==> config.mk <==
export PLATFORM = asap7
export DESIGN_NAME = hazard_md_ctrl
export DESIGN_NICKNAME = d
export VERILOG_FILES = /design/src/rtl/hazard_md_ctrl.sv
export SDC_FILE = /design/constraint.sdc
export NUM_CORES = 1
export LEC_CHECK = 0
export ABC_AREA = 1
export BUFFER_PORTS_ARGS = -buffer_cell BUFx2_ASAP7_75t_R
export CELL_PAD_IN_SITES_DETAIL_PLACEMENT = 0
export CELL_PAD_IN_SITES_GLOBAL_PLACEMENT = 1
export CORE_ASPECT_RATIO = 1.25
export CORE_MARGIN = 1.2
export CORE_UTILIZATION = 41
export CORNER = TC
export CTS_CLUSTER_DIAMETER = 10
export DETAILED_ROUTE_END_ITERATION = 6
export GPL_ROUTABILITY_DRIVEN = 0
export GPL_TIMING_DRIVEN = 0
export PLACE_DENSITY_LB_ADDON = 0.1
export SLEW_MARGIN = 5
export SYNTH_ARGS = -nofsm -noshare
export SYNTH_HDL_FRONTEND = slang
export SYNTH_SLANG_ARGS = --single-unit
==> constraint.sdc <==
# times in ps, capacitances in fF
create_clock -name clk -period 280 [get_ports clk]
set_input_delay 28 -clock clk [delete_from_list [all_inputs] [get_ports clk]]
set_output_delay 28 -clock clk [all_outputs]
set_load 0.5 [all_outputs]
==> src/rtl/hazard_md_ctrl.sv <==
// Pipeline stall controller: Tuse/Tnew dependency stalls plus occupancy of the
// multi-cycle mult/div unit, with a small sequencer tracking the busy window.
module hazard_md_ctrl #(
   parameter int MULT_CYC = 5,
   parameter int DIV_CYC  = 10,
   parameter int CNT_W    = 4
) (
   input  logic       clk,
   input  logic       reset,
   input  logic [4:0] rs_D,
   input  logic [4:0] rt_D,
   input  logic [2:0] Tuse_rs,
   input  logic [2:0] Tuse_rt,
   input  logic       md_D,
   input  logic [4:0] A3_E,
   input  logic       GRFWE_E,
   input  logic [2:0] Tnew_E,
   input  logic [4:0] A3_M,
   input  logic       GRFWE_M,
   input  logic [2:0] Tnew_M,
   input  logic       start_E,
   input  logic [1:0] md_op_E,
   output logic       stall,
   output logic       en_PC,
   output logic       en_FD,
   output logic       clr_DE,
   output logic       md_busy,
   output logic       md_done,
   output logic [1:0] md_op,
   output logic       err_restart
);

   typedef enum logic [1:0] {
      S_IDLE = 2'd0,
      S_BUSY = 2'd1,
      S_DONE = 2'd2
   } state_t;

   state_t           r_state;
   state_t           w_state_next;
   logic [CNT_W-1:0] r_count;
   logic [CNT_W-1:0] w_count_next;
   logic [CNT_W-1:0] w_launch_cnt;
   logic [1:0]       r_md_op;
   logic [1:0]       w_md_op_next;
   logic             r_err;
   logic             w_err_next;

   // Operand 0 is rs, operand 1 is rt; both are checked against E and M.
   logic [4:0] w_src_reg  [2];
   logic [2:0] w_src_tuse [2];
   logic       w_src_stall[2];
   logic       w_stall_md;
   logic       w_stall;

   assign w_src_reg[0]  = rs_D;
   assign w_src_reg[1]  = rt_D;
   assign w_src_tuse[0] = Tuse_rs;
   assign w_src_tuse[1] = Tuse_rt;

   genvar gi;
   generate
      for (gi = 0; gi < 2; gi++) begin : g_dep
         logic w_hit_E;
         logic w_hit_M;
         assign w_hit_E = GRFWE_E && (A3_E == w_src_reg[gi]) && (w_src_tuse[gi] < Tnew_E);
         assign w_hit_M = GRFWE_M && (A3_M == w_src_reg[gi]) && (w_src_tuse[gi] < Tnew_M);
         assign w_src_stall[gi] = (w_src_reg[gi] != 5'd0) && (w_hit_E || w_hit_M);
      end
   endgenerate

   // The start cycle itself also blocks a D-stage md instruction.
   assign w_stall_md = md_D && (start_E || (r_state == S_BUSY));
   assign w_stall    = w_src_stall[0] || w_src_stall[1] || w_stall_md;

   assign stall  = w_stall;
   assign en_PC  = ~w_stall;
   assign en_FD  = ~w_stall;
   assign clr_DE = w_stall;

   // Count is loaded with cycles-1 so it reads 0 in the last busy cycle.
   assign w_launch_cnt = md_op_E[1] ? CNT_W'(DIV_CYC - 1) : CNT_W'(MULT_CYC - 1);

   always_ff @(posedge clk or negedge reset) begin
      if (!reset) begin
         r_state <= S_IDLE;
         r_count <= '0;
         r_md_op <= 2'b00;
         r_err   <= 1'b0;
      end else begin
         r_state <= w_state_next;
         r_count <= w_count_next;
         r_md_op <= w_md_op_next;
         r_err   <= w_err_next;
      end
   end

   always_comb begin
      w_state_next = r_state;
      w_count_next = r_count;
      w_md_op_next = r_md_op;
      w_err_next   = r_err;
      case (r_state)
         S_IDLE: begin
            if (start_E) begin
               w_state_next = S_BUSY;
               w_count_next = w_launch_cnt;
               w_md_op_next = md_op_E;
            end
         end
         S_BUSY: begin
            // A start here is illegal; it is flagged but never disturbs the run.
            if (start_E) begin
               w_err_next = 1'b1;
            end
            if (r_count == '0) begin
               w_state_next = S_DONE;
            end else begin
               w_count_next = r_count - 1'b1;
            end
         end
         S_DONE: begin
            if (start_E) begin
               w_state_next = S_BUSY;
               w_count_next = w_launch_cnt;
               w_md_op_next = md_op_E;
            end else begin
               w_state_next = S_IDLE;
            end
         end
         default: begin
            w_state_next = S_IDLE;
            w_count_next = '0;
         end
      endcase
   end

   assign md_busy     = (r_state == S_BUSY);
   assign md_done     = (r_state == S_DONE);
   assign md_op       = r_md_op;
   assign err_restart = r_err;

endmodule

==> results.txt, run 1 <==
The run finished with clean final reports. The number of rows in the core area was 29. The first global-routing pass estimated 684 microns of wire. The via count of the routed design is 1677. The min-delay analysis places its worst path in the category input port to asynchronous set/reset pin.

The overflow left after global routing was 0; the clock transition at the register clock pins on the worst setup and hold paths after CTS was 19 ps. The tools report the placed cell count as 297. The yosys synthesis warning count is 1, and the post-detailed-route via-to-cell ratio is 5.48. Setup repair after global routing left no endpoint under its margin. In this run the tightest slew margin relative to its limit is 81.0%.

Buffer depth of the longest clock path: 2. Measured along the x axis, the die boundary spans 8.95 microns. The number of pins exceeding their max-slew limit in the final report came out at 0.

The largest delay contributor family on the critical path was flip-flops. The most numerous cell type found on the critical path is BUFx2_ASAP7_75t_R. Summed over all failing endpoints, the final setup total negative slack is 0 ps. The wire-length estimate of the detail-placed layout is 371 microns.

The run gives 188 as the number of instances in the synthesized netlist. The cell area that synthesis handed to floorplanning was 22.0 sq um. The maximum net fanout on the critical path came out at 2. During I/O placement, the number of pins put on the boundary was 49. TritonCTS built the clock tree. The worst vdd rail ir drop is 2340 uV. The signal on the critical path passes through INVx2, AND2x4, OA21x2, INVx1, NAND3x1, BUFx2, BUFx2.

The number of detailed-route iterations in the first pass is 2, and the post-synthesis async set-or-reset flop share is 100%. The proportion of layout cells with a drive suffix above 1 is 41.5%, and the core area is 50.7 sq um. The largest single stage delay on the critical path is 67 ps. The post-detailed-routing wire length is 424 microns. The clock drives 9 sinks.

The tools report the element type at the critical path end as an output port. The pin count of the biggest net entering global routing was 10. The number of H-tree levels was 1.

Across all hold checks on the routed design, the worst slack comes to 14.7 ps. The tools report the maximum clock frequency as 3790 MHz. Type of origin of the critical path: a flip-flop. The average instance area after synthesis was 0.117 sq um; the count of buffer and inverter cells on the critical path was 4. Detailed routing placed a total of 43 microns of wire on M4. The run gives 1633 as the number of global-route vias before repair. The tools report the buffer type at the clock tree root as BUFx2_ASAP7_75t_R.

The data arrival time of the worst path came out at 236 ps. The largest individual stage delay along the critical path comes from the cell DFFASRHQNx1_ASAP7_75t_R. For this block, wires on M2 add up to 170 microns. The total global-route track usage is 5.63%, and the static power due to leakage is 18.6 nW. The number of nets with antenna violations after detailed routing is 0. Number of input and output port buffers inserted: 43. The number of nets in the layout is 289. The initial utilization of the core area, before any placement, comes to 43.3%. The die covers 94.7 sq um.

In the synthesized netlist the dominant register cell turns out to be DFFASRHQNx1_ASAP7_75t_R. After detailed placement, the total cell area comes to 27.2 sq um. The number of remaining DRC errors was 0; the post-synthesis register bit count was 9.

Compared with the post-synthesis result, the final layout area differs by 26.7%. 0 antenna diodes ended up in the layout. After routing the design area is 27.9 sq um.

The actual slew at the worst max-slew pin was 60.7 ps. The type of the worst setup path was flip-flop to output port. The number of setup violations in the final report is 0, and the total of max-cap violations is 0. The number of failing hold endpoints at the final stage came out at 0. The run gives 12 as the DRC violation total after the first TritonRoute iteration. Timing analysis after detailed placement gives a worst setup slack of 24.2 ps. In this run the vertical extent of the chip is 10.6 microns.

The average wire per standard cell is 1.39 microns. For this run, the number of standard cells in the final layout without fillers is 306. Detailed routing placed a total of 186 microns of wire on M3. Clock skew on the completed layout was measured at 2.91 ps. Power spread over the standard cell area amounts to 11100 nW/um^2. Summing the sequential cell areas from Yosys gives 15.5% of the chip area. The share of the cycle needed by the critical path after routing came out at 94.2%.

The worst setup margin came out at 16.1 ps. The required time at the endpoint of the critical path was 252 ps; the number of buffers created by CTS was 3. The clock latency on the worst-skew pair was 40 ps. Subtracting the final worst setup slack from the clock period gives 264 ps. The count of cell types in the netlist is 28.
-- metrics by stage --
stage / utilization (%) / total power [W]
after CTS: 54.7 / 0.000308
final: 54.9 / 0.000310
after detailed placement: 53.5 / 0.000272
after global routing: 54.9 / 0.000323
after floorplan: - / 0.000230
after global placement: 53.5 / 0.000271
-- registers in the layout, indices dropped and copies added (netlist names) --
name,flops
r_state,2
r_count,4
md_op,2
err_restart,1
-- synth_stat cells, drive strengths merged, types with 6 or more instances --
cell type / number / area [sq um]
AO21: 12 / 1.09
AOI22: 8 / 1.17
BUF: 7 / 0.554
DFFASRHQN: 9 / 3.41
INV: 39 / 1.82
NAND2: 17 / 1.60
NAND3: 8 / 1.28
NOR2: 21 / 1.90
NOR3: 8 / 1.28
OAI21: 7 / 0.816
OAI22: 6 / 0.875
XNOR2: 11 / 1.76
XOR2: 15 / 2.41
-- tightest hold or removal path, stage by stage --
cell and delay [ps]:
BUFx2_ASAP7_75t_R 13, BUFx2_ASAP7_75t_R 16, BUFx2_ASAP7_75t_R 30
-- cell families after synthesis --
family,share of synthesized area [%]
other,0.199
flip-flops,15.5
AO/OA/AOI/OAI,22.1
XOR/XNOR,19.0
buffers and inverters,10.8
AND/OR/NAND/NOR,32.4
-- where the power goes --
part,total (W),switching (W),internal [W]
clock network,0.0000281,0.0000137,0.0000144
registers,0.0000780,0.0000177,0.0000603
logic,0.000203,0.0000949,0.000109
total,0.000310,0.000126,0.000183
-- final timing paths --
path | cells past startpoint | endpoint | start | slack, ps
min in group clk | 2 | err_restart | start_E | 17
min reg2reg | 2 | err_restart | err_restart | 67
min | 3 | r_count[2] | reset | 15
max | 7 | stall | r_state[0] | 16
max reg2reg | 8 | r_count[0] | r_count[0] | 42
max in group asynchronous | 3 | r_count[0] | reset | 249
-- per-layer routing --
metal	global-route usage [%]	vias up	share of wire [%]
M5	2.15	0	5.7
M3	10.3	80	44
M6	0	0	0
M2	12.5	865	40
M7	0	-	0
M1	-	708	-
M4	2.64	24	10
-- cells in the final DEF, fill, tap and decap left out, drive strengths merged --
cell type and instances:
NAND2 17, OA21 3, INV 39, DFFASRHQN 9, XNOR2 11, OAI22 6
OR5 1, BUF 59, AO21 12, AOI22 8, NAND3 8, OR4 1
AO22 1, AOI21 4, AND3 4, NOR2 21, OAI21 7, NOR3 8
TIEHI 9, AND2 5, XOR2 15
-- layout make-up --
class	count	area, sq um
Buffer	7	0.554
Tie cell	9	0.394
Inverter	39	1.82
Fill cell	345	22.9
Sequential cell	9	3.41
Clock buffer	4	0.292
Tap cell	58	1.69
Multi-Input combinational cell	132	16.2
Timing Repair Buffer	48	3.54
-- what timing repair did --
item / CTS / global route
gates resized for setup: 0 / 0
hold buffers: 2 / 0
pin swaps: 0 / 1
endpoints found under the hold margin: 9 / 0
endpoints found under the setup margin: 3 / 1
setup buffers: 2 / 1
Note: power is estimated with default switching activity, not from simulation.
==> inputs of run 2 (changes only) <==
Settings changed: PLACE_DENSITY from default to 0.86, PLACE_DENSITY_LB_ADDON 0.1 to default.
==> run 2 against run 1 <==
Against the previous run: sequential power is essentially flat; die area unchanged; final cell count grew 0.65%; combinational power about the same; count of clock-buffer cells in the layout stayed put; sequential cell count is the same; highest routed layer unchanged.
==> results.txt, run 2 (synthesis gave the netlist of run 1 again) <==
Global routing used 5.48% of the available tracks. Along the worst path, the maximum fanout reaches 2. Setup repair after global routing left no endpoint under its margin. The detailed router finished its first iteration with 15 violations. The number of global-route vias before repair came out at 1702. The run gives 10 as the pin count of the biggest net entering global routing.

The count of nets left with antenna violations once routing finished came out at 0. The register with the most flip-flops in the layout has 4 of them. Minimum clock period after layout: 263 ps. From synthesis to final layout, the design area changed by 27.5%.

In this run the static leakage power is 18.8 nW. The register with the most flip-flops was r_count. The post-detailed-placement cell area was 27.2 sq um; the via count of the routed design was 1679. The cell family contributing the most delay on the critical path is flip-flops. Walking the worst path, the cells encountered are INVx2, AND2x4, OA21x2, INVx1, NAND3x1, BUFx2, BUFx2.

For the fraction of the core area covered by cells at the end of the flow, the log shows 55.2%. Leaving out fill and tap cells, the most frequent cell in the layout is BUFx2_ASAP7_75t_R. CTS saw 9 sinks.

The initial utilization of the core area, before any placement, comes to 43.3%. In this run the critical register-to-register path is launched from r_count[0]. In this run, post-CTS repair resized a total of 0 instances. In the routed design, unresolved DRC markers number 0. Of the cells placed in the final design, the portion with a size suffix greater than 1 is 42.0%. The worst hold path belongs to the class input port to asynchronous set/reset pin. Clock skew on the completed layout was measured at 2.76 ps.

Power spread over the standard cell area amounts to 11100 nW/um^2. Of the available clock period, the critical path in the final layout requires 94.1%. Before antenna repair, the detailed router went through 2 iterations. For the maximum clock frequency, the log shows 3800 MHz. The run finished with clean final reports.

The post-detailed-routing wire length was 417 microns; the half-perimeter wire length of the detailed placement result was 370 microns. The first global-routing pass estimated 676 microns of wire. The run gives 2 as the buffer depth of the longest clock path. Die span in y: 10.6 microns.

The logs give 3830 uV for the worst vdd rail ir drop and 81.4% for the worst max-slew margin expressed relative to the limit. TritonCTS created 3 clock buffers. The element type at the critical path end was an output port.

The type of the worst setup path was flip-flop to output port. The number of failing hold endpoints at the final stage was 0. STA puts the critical path data arrival time at 235 ps.

Tracing the worst setup path back leads to its startpoint at r_state[0]. The later pin in the worst-skew pair is clocked with a latency of 39 ps. The biggest cell delay along the critical path was 68 ps. 0 antenna diodes ended up in the layout. The number of pins exceeding their max-slew limit in the final report came out at 0. Together, buffers and inverters on the worst path number 4. Input and output buffers added on the ports amount to 43. The die is 8.95 microns wide. Prior to clock tree synthesis, the placed netlist has a worst setup slack of 25.6 ps.

Most common cell type on the critical path: BUFx2_ASAP7_75t_R. After detailed routing, the average wire length per cell comes to 1.35 microns. The finished layout cell area is 28.0 sq um.

The master of the slowest instance on the critical path is DFFASRHQNx1_ASAP7_75t_R. Final worst hold slack: 13.3 ps. Clock-pin slew was measured on the worst setup and hold paths at 19 ps. In this run the standard cell core region covers 50.7 sq um.

The total overflow left after global routing is 0. For the worst setup margin, the log shows 16.6 ps. The worst setup path is launched from a flip-flop. The library cells used most frequently in the layout, excluding fill and tap cells, are BUFx2_ASAP7_75t_R, INVx1_ASAP7_75t_R, NOR2x1_ASAP7_75t_R.

In this run the count of I/O pins placed on the die edge is 49. After routing, the total negative slack on setup checks comes to 0 ps. Setup violations remaining at the end of the flow were counted as 0.

The die covers 94.7 sq um. TritonCTS built the clock tree. Data on the critical path is required at its endpoint by 252 ps. For the number of H-tree levels, the log shows 1. In the routed layout, each cell is associated on average with a via count of 5.45. Buffer type at the clock tree root: BUFx2_ASAP7_75t_R. Number of rows in the core area: 29.

Max-cap violations in this run came to 0. For this run, the post-layout net count is 291. For the pin with the worst max-slew slack, the measured transition is 59.4 ps.
[run 2: through the flow]
step | cells | total power, W
final | 308 | 0.000312
after global routing | 308 | 0.000326
after CTS | 306 | 0.000307
after detailed placement | 297 | 0.000272
after global placement | 297 | 0.000270
after floorplan | 196 | 0.000230
[run 2: where the power goes]
part           switching, W  total (W)  internal [W]
registers         0.0000175  0.0000779     0.0000603
clock network     0.0000135  0.0000279     0.0000144
logic             0.0000950   0.000206      0.000111
[run 2: worst min-delay path, delay by kind of cell]
kind     cells  cell delay (ps)
buf+inv      3               54
[run 2: final timing paths]
kind                                to  slack, ps  cells past startpoint
max in group asynchronous   r_state[0]        223                      4
setup / recovery                 stall         17                      7
hold / removal             err_restart         13                      3
setup reg to reg            r_count[0]         44                      8
min in group clk           err_restart         17                      2
hold reg to reg            err_restart         67                      2
[run 2: routing by layer]
layer | vias to the layer above | part of all wire, % | routed length, microns | track usage, %
M1 | 712 | - | - | -
M5 | 0 | 8.6 | 36 | 2.73
M2 | 863 | 40 | 168 | 12.4
M6 | 0 | 0 | 0 | 0
M7 | - | 0 | 0 | 0
M4 | 27 | 8.2 | 34 | 1.71
M3 | 77 | 43 | 178 | 10.0
[run 2: cell type report]
| cell class | count | area, sq um |
|---|---|---|
| fill | 312 | 22.7 |
| buffer | 7 | 0.554 |
| tap | 58 | 1.69 |
| clock buffer | 4 | 0.292 |
| tie | 9 | 0.394 |
| inverter | 39 | 1.82 |
| multi-input combinational | 132 | 16.2 |
| timing repair buffer | 50 | 3.70 |
| sequential | 9 | 3.41 |
[run 2: what timing repair did]
item,in CTS,in global routing
hold buffers,3,0
setup buffers,2,2
endpoints found under the setup margin,3,1
cloned,0,0
endpoints found under the hold margin,9,0
pin swaps,0,0
==> inputs of run 3 (changes only) <==
Settings changed: CORE_UTILIZATION 41 to 44, PLACE_DENSITY 0.86 to 0.91.
Clock period 280 ps to 320 ps, I/O delays scaled along.
==> run 3 against run 2 <==
Against the previous run: combinational power shrank 19%; sequential cell count is the same; wire length shrank 4.6%; largest cell class unchanged; highest routed layer unchanged.
==> results.txt, run 3 (synthesis gave the netlist of run 1 again) <==
Overflow left after global routing: 0. Detailed placement finished with a half-perimeter wire length of 369 microns. For the M3 layer wire length in the routed design, the log shows 179 microns. Input and output buffers added on the ports amount to 43.

The tools report the worst vdd rail ir drop as 2740 uV. The register with the most flip-flops in the layout has 4 of them. Register with the most flip-flops: r_count.

In this run, the number of DRC markers left after iteration 0 of detailed routing was 22. After clock tree synthesis, the clock-pin slew on the worst setup and hold paths is 18 ps. The region available for standard cell placement spans 47.4 sq um. In the routed design, unresolved DRC markers number 0. The longest clock path from root to sink contains 2 buffers.

From synthesis to final layout, the design area changed by 24.9%. The x dimension of the die came out at 8.72 microns. For this design the static power due to leakage is 18.2 nW.

The maximum clock frequency came out at 3350 MHz. Required time at the endpoint of the critical path: 288 ps. For this run, the share of the core covered by cells in the final layout is 58.0%. The run gives 28 as the number of rows in the core area. The tools report the worst setup timing slack at the placement stage as 60.7 ps. STA classifies the critical path startpoint as a flip-flop.

Across all hold checks on the routed design, the worst slack comes to 3.42 ps. The actual slew at the worst max-slew pin is 60.6 ps. The share of the cycle needed by the critical path after routing came out at 93.2%. Number of buffers created by CTS: 3. The top cell types in the final layout, fill and taps aside, are BUFx2_ASAP7_75t_R, INVx1_ASAP7_75t_R, NOR2x1_ASAP7_75t_R. The post-detailed-route via-to-cell ratio works out to 5.49.

Wire segments on M4 add up to 40 microns in the final route. Of all nets on the critical path, the largest fanout is 9. The worst hold path belongs to the class input port to asynchronous set/reset pin.

Across the run, the number of max-cap violations was 0. The average wire per standard cell was 1.33 microns; the wire length the detailed router placed on M2 was 148 microns. From bottom edge to top edge, the die measures 10.3 microns.

The number of failing hold endpoints at the final stage is 0. The cell sitting at the root of the clock tree is a BUFx2_ASAP7_75t_R. The run gives 398 microns as the post-detailed-routing wire length. The number of detailed-route iterations in the first pass is 2, and the number of gates given a new drive strength after cts is 0. The power density relative to cell area was 9430 nW/um^2. Buffers added to address setup during post-CTS repair amount to 0.

Minimum clock period after layout: 298 ps. The logs give 285 for the number of nets in the layout and 0 for the number of setup violations in the final report. Pin placement for this block handled 49 I/O pins.

For the number of nets with antenna violations after detailed routing, the log shows 0. Once routing completed, OpenROAD measured the worst setup slack at 21.8 ps. Clock tree synthesis found a total of 9 sinks. The setup TNS was 0 ps; the initial standard-cell utilization of the core was 46.4%.

TritonCTS built the clock tree. Setup repair after global routing left no endpoint under its margin. Data on the critical path arrives at its endpoint at 266 ps. Measured against its own limit, the worst slew margin works out to 81.1%. The run finished with clean final reports.

For the number of pins exceeding their max-slew limit in the final report, the log shows 0. The critical path is of the flip-flop to output port type. The via count of the routed design came out at 1646. For the number of H-tree levels, the log shows 1. The library cell used most frequently in the layout, excluding fill and tap cells, is BUFx2_ASAP7_75t_R. The number of global-route vias before repair is 1614, and the overall power after layout is 0.000259 W.

The first global-routing pass estimated 674 microns of wire. The repair_antennas step left the layout with diodes totalling 0. On the final layout, the worst clock skew is 2.93 ps.

Total global-route track usage: 5.68%. The clock reaches the later pin of the worst-skew pair after 39 ps. The tools report the element type at the critical path end as an output port.

The proportion of layout cells with a drive suffix above 1 was 40.6%. Entering global routing, the biggest net connects 10 pins. The tools report the die area as 89.9 sq um.
-- run 3: final timing paths --
kind	start	endpoint	slack, ps	cells after the start
setup / recovery	r_state[0]	stall	22	7
hold / removal	reset	r_count[3]	3	2
setup reg to reg	r_count[0]	r_count[0]	82	8
hold reg to reg	err_restart	err_restart	69	2
max in group asynchronous	reset	md_op[1]	301	2
min in group clk	start_E	err_restart	22	2
-- run 3: final cells by class --
cell class	instances	area (sq um)
Timing Repair Buffer	44	3.21
Multi-Input combinational cell	132	16.2
Inverter	39	1.82
Sequential cell	9	3.41
Clock buffer	4	0.292
Buffer	7	0.554
Tap cell	56	1.63
Tie cell	9	0.394
Fill cell	298	19.9
-- run 3: critical path, cell delays in order, from the launching register on --
cell and delay, ps:
DFFASRHQNx1_ASAP7_75t_R 74, INVx2_ASAP7_75t_R 26, AND2x4_ASAP7_75t_R 30, OA21x2_ASAP7_75t_R 27, INVx1_ASAP7_75t_R 11, NAND3x1_ASAP7_75t_R 20
BUFx2_ASAP7_75t_R 22, BUFx2_ASAP7_75t_R 16
-- run 3: power breakdown --
part | internal (W) | total (W) | switching [W]
combinational | 0.0000871 | 0.000166 | 0.0000791
sequential | 0.0000528 | 0.0000692 | 0.0000164
clock | 0.0000126 | 0.0000234 | 0.0000108
total | 0.000153 | 0.000259 | 0.000106
-- run 3: per-layer routing --
metal | track usage [%] | part of all wire [%] | vias to the layer above
M1 | - | - | 700
M2 | 11.9 | 37 | 835
M3 | 10.7 | 45 | 85
M4 | 2.26 | 10 | 26
M5 | 2.84 | 7.5 | 0
M6 | 0 | 0 | 0
M7 | 0 | 0 | -
-- run 3: what timing repair did --
| item | CTS | global route |
|---|---|---|
| endpoints found under the hold margin | 9 | 0 |
| hold buffers | 1 | 0 |
| setup endpoints to repair | 0 | 0 |
-- run 3: per-stage QoR --
| stage | instance area, sq um | cells |
|---|---|---|
| 6_report | 27.5 | 300 |
| 5_1_grt | 27.5 | 300 |
| 4_1_cts | 27.5 | 300 |
| 3_5_place_dp | 27.1 | 295 |
| 3_3_place_gp | 27.1 | 295 |
| 2_1_floorplan | 22.3 | 196 |
